--- config.mk ---
export PLATFORM = asap7
export DESIGN_NAME = face_instr_queue
export DESIGN_NICKNAME = d
export VERILOG_FILES = /design/src/rtl/face_instr_queue.sv
export SDC_FILE = /design/constraint.sdc
export NUM_CORES = 1
export LEC_CHECK = 0
export BUFFER_PORTS_ARGS = -buffer_cell BUFx2_ASAP7_75t_R
export CAP_MARGIN = 25
export CORE_MARGIN = 2.5
export CORE_UTILIZATION = 35
export CORNER = TC
export DETAILED_ROUTE_END_ITERATION = 8
export PLACE_DENSITY = 0.57
export SETUP_SLACK_MARGIN = 5.0
export SLEW_MARGIN = 20
export SYNTH_ARGS = -nofsm -noshare
export SYNTH_HDL_FRONTEND = slang
export SYNTH_SLANG_ARGS = --single-unit
--- constraint.sdc ---
# times in ps, capacitances in fF
create_clock -name clk -period 1000 [get_ports clk]
set_input_delay 200 -clock clk [delete_from_list [all_inputs] [get_ports clk]]
set_output_delay 200 -clock clk [all_outputs]
set_load 2 [all_outputs]
--- src/rtl/face_instr_queue.sv ---
// Instruction FIFO in front of the FACE top: issues words in order and
// serialises systolic calcs against the engine busy flag.
module face_instr_queue #(
   parameter int DEPTH        = 8,
   parameter int BUSY_TIMEOUT = 4,
   parameter int CNT_W        = 16
) (
   input  logic                     clk,
   input  logic                     rst,
   input  logic                     in_valid,
   input  logic [31:0]              in_instr,
   output logic                     in_ready,
   input  logic                     flush,
   input  logic                     busy_i,
   output logic [31:0]              instr_o,
   output logic                     calc_done,
   output logic [CNT_W-1:0]         done_count,
   output logic                     timeout_err,
   output logic [$clog2(DEPTH):0]   level
);

   localparam int AW = $clog2(DEPTH);
   localparam int LW = AW + 1;
   localparam int TW = $clog2(BUSY_TIMEOUT + 1);

   localparam logic [6:0]    SYSOPCODE = 7'b0001011;
   localparam logic [2:0]    CALC_FUNC = 3'b001;
   localparam logic [TW-1:0] TMO_LAST  = TW'(BUSY_TIMEOUT - 1);

   typedef enum logic [1:0] {
      S_IDLE,
      S_WAIT_BUSY,
      S_WAIT_DONE
   } state_t;

   state_t            state_q, state_d;
   logic [31:0]       mem_q [DEPTH];
   logic [31:0]       mem_d [DEPTH];
   logic [AW-1:0]     wr_ptr_q, wr_ptr_d;
   logic [AW-1:0]     rd_ptr_q, rd_ptr_d;
   logic [LW-1:0]     level_q, level_d;
   logic [31:0]       instr_q, instr_d;
   logic              calc_done_q, calc_done_d;
   logic [CNT_W-1:0]  done_cnt_q, done_cnt_d;
   logic              terr_q, terr_d;
   logic [TW-1:0]     tmo_q, tmo_d;

   logic              empty;
   logic              full;
   logic              push;
   logic              pop;
   logic [31:0]       head;
   logic              head_calc;

   assign empty     = (level_q == '0);
   assign full      = (level_q == LW'(DEPTH));
   assign head      = mem_q[rd_ptr_q];
   assign head_calc = (head[6:0] == SYSOPCODE) && (head[9:7] == CALC_FUNC);
   assign push      = in_valid && !full && !flush;

   // Issue sequencing; a flush suppresses the pop of the current head.
   always_comb begin
      state_d     = state_q;
      instr_d     = 32'h0;
      calc_done_d = 1'b0;
      done_cnt_d  = done_cnt_q;
      terr_d      = terr_q;
      tmo_d       = tmo_q;
      pop         = 1'b0;
      unique case (state_q)
         S_IDLE: begin
            if (!flush && !empty) begin
               if (!head_calc) begin
                  instr_d = head;
                  pop     = 1'b1;
               end else if (!busy_i) begin
                  instr_d = head;
                  pop     = 1'b1;
                  tmo_d   = '0;
                  state_d = S_WAIT_BUSY;
               end
            end
         end
         S_WAIT_BUSY: begin
            if (busy_i) begin
               state_d = S_WAIT_DONE;
            end else if (tmo_q == TMO_LAST) begin
               terr_d  = 1'b1;
               state_d = S_IDLE;
            end else begin
               tmo_d = tmo_q + 1'b1;
            end
         end
         S_WAIT_DONE: begin
            if (!busy_i) begin
               calc_done_d = 1'b1;
               done_cnt_d  = done_cnt_q + 1'b1;
               state_d     = S_IDLE;
            end
         end
         default: state_d = S_IDLE;
      endcase
   end

   always_comb begin
      mem_d    = mem_q;
      wr_ptr_d = wr_ptr_q;
      rd_ptr_d = rd_ptr_q;
      level_d  = level_q;
      if (flush) begin
         wr_ptr_d = '0;
         rd_ptr_d = '0;
         level_d  = '0;
      end else begin
         if (push) begin
            mem_d[wr_ptr_q] = in_instr;
            wr_ptr_d        = wr_ptr_q + 1'b1;
         end
         if (pop) begin
            rd_ptr_d = rd_ptr_q + 1'b1;
         end
         level_d = level_q + LW'(push) - LW'(pop);
      end
   end

   always_ff @(posedge clk) begin
      mem_q <= mem_d;
   end

   always_ff @(posedge clk) begin
      if (rst) begin
         state_q     <= S_IDLE;
         wr_ptr_q    <= '0;
         rd_ptr_q    <= '0;
         level_q     <= '0;
         instr_q     <= 32'h0;
         calc_done_q <= 1'b0;
         done_cnt_q  <= '0;
         terr_q      <= 1'b0;
         tmo_q       <= '0;
      end else begin
         state_q     <= state_d;
         wr_ptr_q    <= wr_ptr_d;
         rd_ptr_q    <= rd_ptr_d;
         level_q     <= level_d;
         instr_q     <= instr_d;
         calc_done_q <= calc_done_d;
         done_cnt_q  <= done_cnt_d;
         terr_q      <= terr_d;
         tmo_q       <= tmo_d;
      end
   end

   assign in_ready    = !full;
   assign instr_o     = instr_q;
   assign calc_done   = calc_done_q;
   assign done_count  = done_cnt_q;
   assign timeout_err = terr_q;
   assign level       = level_q;

endmodule
# Word level (Yosys, flattened, before mapping)
# Cells that the tools add are included.
# totals
ff_bits,321
mem_bits_rw,0
memories,0
latchBits,0
romBits,0
word_cells,90
# op_classes
n_mux,25
n_reduce_logical,19
eq_ne,13
addsub,6
div_mod_pow,0
bitwise,7
n_shift,0
n_lt_le_gt_ge,3
mul,0
# ops
operator,n
bitwise mux 256 bit,1
two-way mux 32 bit,5
binary-select mux 32 bit (select 3 bit),1
demux 32 bit (select 3 bit),1
"adder 16 x 1 -> 16 bit, second input constant",1
two-way mux 3 bit,5
two-way mux 2 bit,6
"inequality test 2 bit, second input constant",6
"adder 3 x 1 -> 3 bit, second input constant",3
">= comparator 4 bit, second input constant",2
NOT 3 -> 4 bit,2
"equality test 7 x 4 -> 1 bit, second input constant",1
one-hot mux 2 bit (3 select lines),1
one-hot mux 3 bit (2 select lines),1
AND reduction 6 bit,1
logical AND 1 bit,5
NOT 1 bit,5
AND reduction 5 bit,1
adder 4 x 1 -> 4 bit,1
"equality test 4 bit, second input constant",1
zero test 4 bit,1
"< comparator 4 x 1 -> 1 bit, second input constant",1
two-way mux 1 bit,4
AND reduction 2 bit,2
other kinds (12),15

# Longest topological paths before layout
# Gate-level depths: netlist (run 1).
# logic_depth
word_depth,10
ltp_mapped,14
mapped_depth_nobuf,12

# Worst setup path after synthesis (run 1)
# Ideal clock, no wire load.
# synth_path
path_kind,input port to flip-flop
startpoint,input busy_i
endpoint,register done_cnt_q[15] (netlist: done_count[15])
setup_time_ps,17.2
arrival_time_ps,531.6
cell_stages,8
path_buffers,0
t_required_ps,982.8
slack_ps,451.2
cell_sequence,OR5x1 > OR5x1 > OR3x1 > OR3x1 > OR4x1 > OR3x1 > XNOR2x1 > AND2x2
# synth_via
elab_chain_cells,2
# synth_rtl
element,line_no,rtl
"start, declared",14,"input logic busy_i,"
NOT 1 bit (no line),--,
AND reduction 2 bit (no line),--,
"end signal, assigned",148,done_cnt_q <= done_cnt_d;
"end, declared",44,"logic [CNT_W-1:0] done_cnt_q, done_cnt_d;"
# No other way between the ends.
# A chain may end at the register's enable or synchronous reset.

# Worst setup path after layout (run 1)
# layout_path
startpoint,register rd_ptr_q[0]
endpoint,register level_q[2] (netlist: level[2])
# layout_via
elab_chain_cells,10
elab_cells_between_ends,11
cone_classes,add/sub (1); eq/ne (2); mux (6); bitwise (1); reduce/logical (1)
# layout_rtl
element,line_no,rtl
"start, declared",40,"logic [AW-1:0] rd_ptr_q, rd_ptr_d;"
"start signal, assigned",144,rd_ptr_q <= rd_ptr_d;
NOT 3 -> 4 bit (not written as such) *,57,assign head = mem_q[rd_ptr_q];
binary-select mux 32 bit (select 3 bit) *,57,
two-way mux 32 bit (not written as such) * (2 in series),57,
equality test 7 x 4 -> 1 bit or equality test 3 x 1 -> 1 bit (tied branches),58,assign head_calc = (head[6:0] == SYSOPCODE) && (head[9:7] == CALC_FUNC);
logical AND 1 bit *,58,
two-way mux 1 bit *,73,if (!head_calc) begin
two-way mux 1 bit *,72,if (!flush && !empty) begin
two-way mux 1 bit *,70,unique case (state_q)
subtractor 4 x 1 -> 4 bit *,122,level_d = level_q + LW'(push) - LW'(pop);
"end signal, assigned",145,level_q <= level_d;
"end, declared",41,"logic [LW-1:0] level_q, level_d;"
# Mark *: on every way between the ends. The rest lies on a longest branch, timed or not. The select of a mux whose other input is x is not followed.

==> impl_results.md, run 1 <==
- Global-route wire length before repair: roughly 6300 um
- Total wire length: roughly 4100 um
- Layout Cells excl Fill: roughly 1800
- Netlist cell types: 28
- Final Total Pwr: just under 800 uW
- DR iter-0 viols: approximately 250
- Hold Vio Cnt, Final: 0
- Nets@finish: around 1700
- Post-CTS Hold Buffers: 0
- Crit. End Element: flip-flop
- Tmin final: 688 ps
- Worst Clk Skew: about 12 ps
- Kind of critical path: flip-flop to flip-flop
- Share of layout cells above drive strength 1: between 20% and 30%
- Pins Over Slew Limit: 0
- Seq pwr share: between 50% and 60%
- Antenna diodes: 0
- Clk slew on worst S/H paths: between 15 and 20 ps
- Final Cell Area: 218 um^2
- Area delta synth->final: 8.18%
- Clk root buf: BUFx8
- # placed instances: approximately 1800
- Logic pwr share: between 10% and 20%
- Family with the most delay on the worst path: simple AND/OR/NAND/NOR gates
- DRC Markers: 0
- Gate Count Post-Synth: around 1600
- Via count: between 10000 and 15000
- Slack of the worst reg-to-reg path: slightly above 300 ps
- Worst path max stage delay: 149 ps
- # clock sinks: 321
- Largest net degree at the start of global routing: 71
- Post-CTS setup buffer count: 0
- Maxcap violations: 0
- Final setup vio count: 0
- WP data required: between 1000 and 1500 ps
- Buffers on Ports: between 90 and 100
- WP data arrival: between 700 and 800 ps
- Seq. cell area: 93.6 um^2
- Highest-count cells in the layout ignoring fill and taps: 319 x DFFHQNx1, 275 x AO21x1, 267 x NOR2x1
- CTS tree: done
- Clk Latency, worst-skew pair: 92 ps
- Relative slew slack: 31.0%
- Total track usage: under 10%
- Via density: between 7 and 8
- Mapped Nets: 1627
- CP max FO: 70
- Cell Chain, Critical Path: BUFx3 -> AND2x2 -> AO21x1 -> OA22x2 -> AND4x1 -> AND5x1 -> AO21x1 -> XOR2x2 -> OR2x2 -> FAx1 -> XNOR2x2 -> XNOR2x2 -> AND2x2
- Die Area: 840 um^2
- Fillers: 2721
- Final period util: 68.8%
- Syn Area/Cell: approximately 0.13 um^2
- Psw: about 190 uW
- Status: complete, no violations
- RSZ-0062 raised after global routing: false
- Count of warnings emitted by yosys: 1
- Register area share after synthesis: between 40 and 50%
- Fin Setup TNS: 0 ps
- Die Wd: between 20 and 30 um
- Switch share: 23.8%
- Initial Utilization: 35.4%
- Overflow after GRT: 0
- H-tree depth: 1
- PD cells: roughly 3600 nW/um^2
- Slowest library cell on the worst path: DFFHQNx3
- Row cnt: around 90
- Synth Register Bits: about 320
- Vias in the first global route: 11500
- DR pass1 iterations: 4
- Commonest non-fill, non-tap cell in the layout: DFFHQNx1
- Total leakage power: between 200 and 250 nW
- DP Area: just over 200 um^2
- DP HPWL: 2570 um
- Least-Margin Pin Slew: about 220 ps
- CTS buffer count: 19
- RD Place Congestion: roughly 0.54
- CP bufs+invs: 1
- P_int: 600 uW
- CTS max path bufs: 3
- CP Launch Type: flip-flop
- Peak VDD IR: between 1 and 1.5 mV
- WL per Instance: between 2 and 2.5 um
- Clock share of power: around 34%
- Total core area: roughly 570 um^2
- Max Fclk: around 1.5 GHz
- Final ANT Viol Nets: 0
- I/O pin cnt: 92
- Post-cts resize count: 0
- Hold/Removal Path Class: flip-flop to flip-flop
- Post-Syn Area: approximately 200 um^2
- Die height: about 29 um
- Footprint of the multi-input gates: just over 90 um^2
path summary, 6_finish.rpt:
kind	start	depth (start not counted)	end
max	rd_ptr_q[0]$_SDFFE_PP0P_	13	level[2]$_SDFF_PP0_
min	timeout_err$_SDFFE_PP0P_	1	timeout_err$_SDFFE_PP0P_
max reg2reg	rd_ptr_q[0]$_SDFFE_PP0P_	13	level[2]$_SDFF_PP0_
min reg2reg	timeout_err$_SDFFE_PP0P_	1	timeout_err$_SDFFE_PP0P_
registers in the layout (all words and copies together), names as in the netlist, 2 cells and up:
signal	count
done_count	16
instr_o	32
level	4
mem_q	256
rd_ptr_q	3
state_q	2
tmo_q	3
wr_ptr_q	3
metrics by stage:
step           setup slack [ps]  hold WS [ps]  util [%]
6_report                    312          53.5      38.3
5_1_grt                     292          55.0      38.3
4_1_cts                     316          54.3      37.8
3_5_place_dp                313          54.3      36.6
3_3_place_gp                279          53.6      36.4
2_1_floorplan               451          51.9         -
power by group through the flow:
stage / Combinational [mW] / Clock, mW / Sequential, mW
floorplan: 0.0728 / 0 / 0.443
global placement: 0.0836 / 0 / 0.446
detailed placement: 0.0851 / 0 / 0.446
CTS: 0.0856 / 0.272 / 0.434
global route: 0.0915 / 0.282 / 0.434
finish: 0.0863 / 0.268 / 0.433
synthesized netlist by cell type:
cell type	n	area, um^2
AND2x2	47	4.11
AND3x1	48	4.20
AND4x1	1	0.102
AND5x1	4	0.467
AO21x1	275	24.1
AO33x2	2	0.292
AOI211x1	4	0.700
AOI21x1	8	0.933
BUFx2	106	7.73
DFFHQNx1	321	93.6
FAx1	1	0.204
INVx1	174	7.61
INVx2	1	0.0583
NAND2x1	123	10.8
NOR2x1	267	23.4
NOR3x1	1	0.160
OA211x2	108	12.6
OA21x2	4	0.408
OA22x2	5	0.729
OAI21x1	9	1.05
OAI22x1	2	0.292
OR2x2	3	0.262
OR3x1	55	4.81
OR4x1	5	0.510
OR5x1	2	0.233
XNOR2x1	1	0.175
XNOR2x2	11	1.76
XOR2x2	1	0.160
cells by family after synthesis:
family | after synthesis | synth area share (%)
fa+ha+maj | 1 | 0.101
xor+xnor | 13 | 1.04
buf+inv | 281 | 7.65
compound gates | 417 | 20.4
flops | 321 | 46.5
simple gates | 556 | 24.3
metal layers:
metal | track usage [%] | routed length, um
M4 | 1.59 | 306
M3 | 10.7 | 1770
M6 | 0 | 0
M5 | 1.23 | 110
M7 | 0 | 1
M2 | 14.8 | 1950
layout make-up:
type	count	area share, %
sequential	321	43.0
multi-input combinational	987	42.4
timing repair buffer	120	5.55
inverter	175	3.53
clock buffer	26	2.95
tap	176	2.36
clock inverter	5	0.214
Power figures use the tool's default switching activity.
==> run 2, diff against run 1 <==
- ABC_AREA: default -> 1
- PLACE_DENSITY: 0.57 -> 0.59
- clock period: 1000 -> 620 ps (I/O delays scaled with it)
==> run 2 against run 1 <==
Combinational power rose by 120%. Design area rose by 7.0%. Global-route usage rose by 0.23 points. Non-clock buffer count fell by 6. Wire length rose by 13%. Register-to-register slack got worse by 260 ps. Clock-buffer cell count rose by 1. Power rose by 71%. Highest routed layer is now M5.
==> impl_results.md, run 2 <==
- Final ANT Viol Nets: 0
- Clk Latency, worst-skew pair: roughly 90 ps
- Top-count cell post-synth: NOR2x1
- Biggest register: mem_q
- Layout Cells excl Fill: approximately 2000
- Post-CTS Hold Buffers: 0
- Synth Flop Type: DFFHQNx1
- R2r worst-path depth: 13
- Pins Over Slew Limit: 0
- DR pass1 iterations: 4
- Status: complete, no violations
- Clk root buf: BUFx8
- I/O pin cnt: 92
- Area delta synth->final: 5.04%
- Overflow after GRT: 0
- RSZ-0062 raised after global routing: false
- Slack of the worst reg-to-reg path: between 50 and 60 ps
- Cell Chain, Critical Path: BUFx10 -> BUFx24 -> AND2x2 -> NOR2x1 -> OAI21x1 -> NAND2x1 -> NOR2x1 -> NAND2x1 -> NOR3x1 -> NAND2x1 -> AND2x2 -> INVx2 -> NOR2x1
- Peak VDD IR: between 2 and 2.5 mV
- Fillers: 2932
- RD Place Congestion: between 0.5 and 0.6
- CTS tree: done
- DP HPWL: roughly 2800 um
- Tmin final: about 560 ps
- Total leakage power: about 220 nW
- Relative slew slack: between 20% and 30%
- Mapped Nets: roughly 1800
- # clock sinks: 321
- Vias in the first global route: 12900
- Hold_ws: between 60 and 70 ps
- Post-cts resize count: 0
- Kind of critical path: flip-flop to flip-flop
- Via density: 7.13
- CP Launch Type: flip-flop
- Max Fclk: about 1.8 GHz
- DRC Markers: 0
- Syn Area/Cell: between 0.1 and 0.15 um^2
- Total track usage: around 6.0%
- Hold/Removal Path Class: input port to flip-flop
- Nets@finish: roughly 1800
- Netlist cell types: 37
- CTS buffer count: 18
- Final setup vio count: 0
- Total wire length: 4690 um
- Hold Vio Cnt, Final: 0
- WP data arrival: between 600 and 700 ps
- Total core area: 624 um^2
- Commonest cells post-synth: 391 x NOR2x1, 353 x AO21x1, 321 x DFFHQNx1
- Buffers on Ports: 91
- Async set or reset register ratio after synthesis: 0%
- Worst slack at placement: about 120 ps
- Share of layout cells above drive strength 1: between 10% and 20%
- Final worst slack: 56.6 ps
- Slowest library cell on the worst path: DFFHQNx3
- Gate Count Post-Synth: ~1700
- Synth Register Bits: 321
- Synth area leader: DFFHQNx1
- Antenna diodes: 0
- Die Area: between 900 and 1000 um^2
- Die Wd: approximately 30 um
- Critical R2R Capture: instr_o[19]$_SDFF_PP0_
- Fin Setup TNS: 0 ps
- Synth area leaders: DFFHQNx1 42%, NOR2x1 15%, AO21x1 14%
- Row cnt: 92
- Commonest non-fill, non-tap cell in the layout: NOR2x1
- Initial Utilization: about 36%
- WP data required: about 690 ps
- Post-CTS setup buffer count: 0
- Top-area cell type share of the netlist area: about 42%
- Reg2reg start: rd_ptr_q[0]$_SDFFE_PP0P_
- H-tree depth: 1
- Register area share after synthesis: between 40 and 50%
- CP max FO: 60
- Die height: around 30 um
- Worst Clk Skew: ~9.0 ps
- Final period util: approximately nine tenths
- Least-Margin Pin Slew: approximately 230 ps
- Highest-count cells in the layout ignoring fill and taps: 391 x NOR2x1, 353 x AO21x1, 318 x DFFHQNx1
- Max FFs per register: roughly 260
- Maxcap violations: 0
- Post-Syn Area: 222 um^2
- Global-route wire length before repair: between 7000 and 8000 um
- Crit. End Element: flip-flop
- # placed instances: 1968
- Clk slew on worst S/H paths: about 22 ps
- Largest net degree at the start of global routing: between 100 and 150
- Setup crit start: rd_ptr_q[0]$_SDFFE_PP0P_
- Count of warnings emitted by yosys: 1
- Via count: ~14000
- CTS max path bufs: 3
- PD cells: 5780 nW/um^2
- Worst path max stage delay: roughly 81 ps
- DR iter-0 viols: 291
- Crit path to: instr_o[19]$_SDFF_PP0_
- WL per Instance: around 2.3 um
## run 2: cell count changes after synthesis, moves of 43 or more
cell	delta
OAI21x1	+67
BUFx2	-43
AOI21x1	+51
OA211x2	-84
AO21x1	+78
NOR2x1	+124
NAND2x1	-72
## run 2: power breakdown
part | leakage, nW | switching (mW) | total (mW) | internal, mW
sequential | 69.9 | 0.0311 | 0.710 | 0.679
combinational | 135 | 0.0955 | 0.189 | 0.0928
clock | 11.0 | 0.211 | 0.447 | 0.236
## run 2: layout make-up
class | instances | area (um^2) | share of cell area (%)
multi-input combinational | 1151 | 109 | 46.8
inverter | 152 | 6.93 | 2.97
clock buffer | 27 | 6.95 | 2.99
clock inverter | 3 | 0.248 | 0.106
timing repair buffer | 114 | 9.35 | 4.01
sequential | 321 | 93.7 | 40.2
tap | 231 | 6.74 | 2.89
## run 2: routing by layer
| layer | wire [um] | share of wire, % | track usage (%) |
|---|---|---|---|
| M6 | 0 | 0 | 0 |
| M2 | 2090 | 45 | 15.1 |
| M7 | 0 | 0 | 0 |
| M4 | 370 | 7.9 | 1.58 |
| M5 | 143 | 3.1 | 1.19 |
| M3 | 2080 | 44 | 11.5 |
## run 2: how the worst min path moves through the flow
| stage | start | end | slack [ps] | depth (start not counted) |
|---|---|---|---|---|
| floorplan | done_count[8]$_SDFFE_PP0P_ | done_count[8]$_SDFFE_PP0P_ | 62 | 2 |
| global placement | done_count[8]$_SDFFE_PP0P_ | done_count[8]$_SDFFE_PP0P_ | 64 | 2 |
| detailed placement | done_count[8]$_SDFFE_PP0P_ | done_count[8]$_SDFFE_PP0P_ | 66 | 2 |
| CTS | in_instr[28] | mem_q[156]$_DFFE_PP_ | 63 | 2 |
| global route | in_instr[30] | mem_q[158]$_DFFE_PP_ | 62 | 2 |
| finish | in_instr[28] | mem_q[156]$_DFFE_PP_ | 63 | 2 |
## run 2: cells by family (layout without fill, tap and decap cells)
| kind of cell | Yosys count | in the layout | synth area share (%) |
|---|---|---|---|
| adder cells (fa/ha/maj) | 1 | 1 | 0.0920 |
| AND/OR/NAND/NOR | 579 | 579 | 23.7 |
| AO/OA/AOI/OAI | 567 | 567 | 25.0 |
| XOR/XNOR | 4 | 4 | 0.289 |
| flip-flops | 321 | 321 | 42.2 |
| buffers and inverters | 276 | 296 | 8.61 |
## run 2: stage by stage
step           instance area, um^2  util, %  power [mW]
2_1_floorplan                  222        -       0.894
6_report                       233     37.3        1.35
3_3_place_gp                   225     36.1       0.919
3_5_place_dp                   225     36.1       0.919
4_1_cts                        233     37.3        1.35
5_1_grt                        233     37.3        1.38
## run 2: critical path, delay by kind of cell, from the launching register on
family	cells	cell delay [ps]
buffers and inverters	3	150
flip-flops	1	81
AO/OA/AOI/OAI	1	12
AND/OR/NAND/NOR	9	228
==> run 3, diff against run 2 <==
- BUFFER_PORTS_ARGS: -buffer_cell BUFx2_ASAP7_75t_R -> default
- CORE_MARGIN: 2.5 -> 0.5
- DONT_BUFFER_PORTS: default -> 1
- PLACE_DENSITY: 0.59 -> 0.57
==> run 3 against run 2 <==
Register-to-register slack improved by 53 ps. Sequential share of layout area rose by 1.1 points. Final cell count fell by 4.4%. Clock skew rose by 1.2 ps. Utilization fell by 1.4 points. Sequential cell count did not move. Clock power rose by 2%. Maximum frequency rose by 10%. Setup slack improved by 53 ps. Combinational power fell by 8%. Critical path depth fell by 1. Design area fell by 2.6%. Largest power group unchanged.
==> impl_results.md, run 3 (synthesized netlist as in run 2, its figures left out) <==
- Antenna diodes: 0
- DP Area: around 220 um^2
- End of the worst hold path: tmo_q[1]$_SDFFE_PP0P_
- WP data arrival: 580 ps
- Critical R2R Capture: instr_o[16]$_SDFF_PP0_
- Reg2reg start: rd_ptr_q[0]$_SDFFE_PP0P_
- Initial Utilization: 35.2%
- CP max FO: 39
- Final period util: 82.4%
- Worst slack at placement: between 100 and 150 ps
- Util after Layout: 36.0%
- Final worst slack: between 100 and 150 ps
- Post-cts resize count: 0
- Hold/Removal Path Class: input port to flip-flop
- Final Cell Area: around 230 um^2
- Clk slew on worst S/H paths: 17 ps
- CTS buffer count: 19
- Fillers: ~2900
- R2r worst-path depth: 12
- Share of layout cells above drive strength 1: 9.71%
- Peak VDD IR: 2.25 mV
- Hold depth: 1
- DR pass1 iterations: 4
- DRC Markers: 0
- Hold_sp: rst
- Layout Cells excl Fill: 1911
- Total wire length: 4440 um
- Vias in the first global route: 12600
- Via count: ~14000
- Least-Margin Pin Slew: ~220 ps
- CP bufs+invs: 2
- Fin Setup TNS: 0 ps
- Max FFs per register: 256
- Final ANT Viol Nets: 0
- Relative slew slack: between 30% and 40%
- RSZ-0062 raised after global routing: false
- Final setup vio count: 0
- CP Launch Type: flip-flop
- Status: complete, no violations
- Post-CTS setup buffer count: 0
- Hold_ws: 24.1 ps
- Slowest library cell on the worst path: DFFHQNx3
- Total track usage: slightly below 8%
- Post-CTS Hold Buffers: 0
- Cell Chain, Critical Path: BUFx3 -> AND2x2 -> NOR2x1 -> OAI21x1 -> NAND2x1 -> NOR2x1 -> NAND2x1 -> NOR3x1 -> NAND2x1 -> AND2x2 -> INVx2 -> NOR2x1
- Slack of the worst reg-to-reg path: roughly 110 ps
- M4 wire len: approximately 320 um
- Overflow after GRT: 0
- Length of routed wiring on M2: 1920 um
- Die Area: just under 700 um^2
- Worst Clk Skew: around 10 ps
- Die height: 26.2 um
- Commonest non-fill, non-tap cell in the layout: NOR2x1
- CTS max path bufs: 3
- Crit. End Element: flip-flop
- Largest net degree at the start of global routing: 89
- DR iter-0 viols: between 200 and 300
- # clock sinks: between 300 and 400
- Kind of critical path: flip-flop to flip-flop
- # placed instances: 1880
- Worst path max stage delay: between 80 and 90 ps
- Clk Latency, worst-skew pair: ~91 ps
- M3 wire length: roughly 2100 um
- Highest-count cells in the layout ignoring fill and taps: 391 x NOR2x1, 353 x AO21x1, 318 x DFFHQNx1
- Via density: slightly above 7
- Global-route wire length before repair: between 6000 and 7000 um
- PD cells: slightly below 6000 nW/um^2
- Total core area: roughly 630 um^2
- I/O pin cnt: 92
- Maxcap violations: 0
- Area delta synth->final: 2.26%
- CTS tree: done
- Pins Over Slew Limit: 0
- Biggest register: mem_q
- Die Wd: 26.2 um
- Family with the most delay on the worst path: simple AND/OR/NAND/NOR gates
- Final Total Pwr: ~1.3 mW
- Nets@finish: about 1700
- Total leakage power: ~210 nW
- Max Fclk: roughly 2.0 GHz
- Clk root buf: BUFx8
- Tmin final: approximately 510 ps
- DP HPWL: about 2600 um
- Buffers on Ports: 0
- WL per Instance: about 2.3 um
- Hold Vio Cnt, Final: 0
- Row cnt: slightly above 90
- RD Place Congestion: ~0.52
- H-tree depth: 1
- Setup crit start: rd_ptr_q[0]$_SDFFE_PP0P_
- WP data required: around 690 ps
-- run 3: cell types whose count changed in the layout (fill, tap and decap cells not counted), sizes merged --
| cell | delta |
|---|---|
| BUF | -93 |
| CKINVDC | +1 |
| INV | +2 |
-- run 3: worst reg2reg max path, stage by stage (launching register included) --
cell	delay (ps)
DFFHQNx3	81
BUFx3	64
AND2x2	78
NOR2x1	14
OAI21x1	12
NAND2x1	27
NOR2x1	18
NAND2x1	19
NOR3x1	26
NAND2x1	30
AND2x2	29
INVx2	45
NOR2x1	46
-- run 3: metal layers --
metal  track usage [%]  vias up  share of wire [%]
M7                   0        -                  0
M6                   0        0                  0
M5                1.55        2                3.0
M4                1.80       81                7.2
M3                15.5      556                 47
M2                19.3     7558                 43
M1                   -     5564                  -
-- run 3: worst max path at each step --
stage | to | slack, ps | depth (start not counted)
detailed placement | level[1]$_SDFF_PP0_ | 116 | 13
global route | instr_o[14]$_SDFF_PP0_ | 90 | 12
CTS | instr_o[14]$_SDFF_PP0_ | 112 | 12
global placement | level[1]$_SDFF_PP0_ | 123 | 13
floorplan | done_count[11]$_SDFFE_PP0P_ | 208 | 13
finish | instr_o[16]$_SDFF_PP0_ | 109 | 12
-- run 3: layout make-up --
cell class	instances	area, um^2	area share (%)
clock buffers	25	6.85	3.02
clock inverters	6	0.758	0.334
inverters	152	6.93	3.05
multi-input cells	1151	109	48.1
flip-flops and latches	321	93.7	41.3
well taps	233	6.79	3.00
repair buffers	23	2.71	1.20
-- run 3: power by group --
part / switching (mW) / total, mW / internal [mW]
clock: 0.217 / 0.455 / 0.238
combinational: 0.0853 / 0.173 / 0.0871
sequential: 0.0313 / 0.711 / 0.680
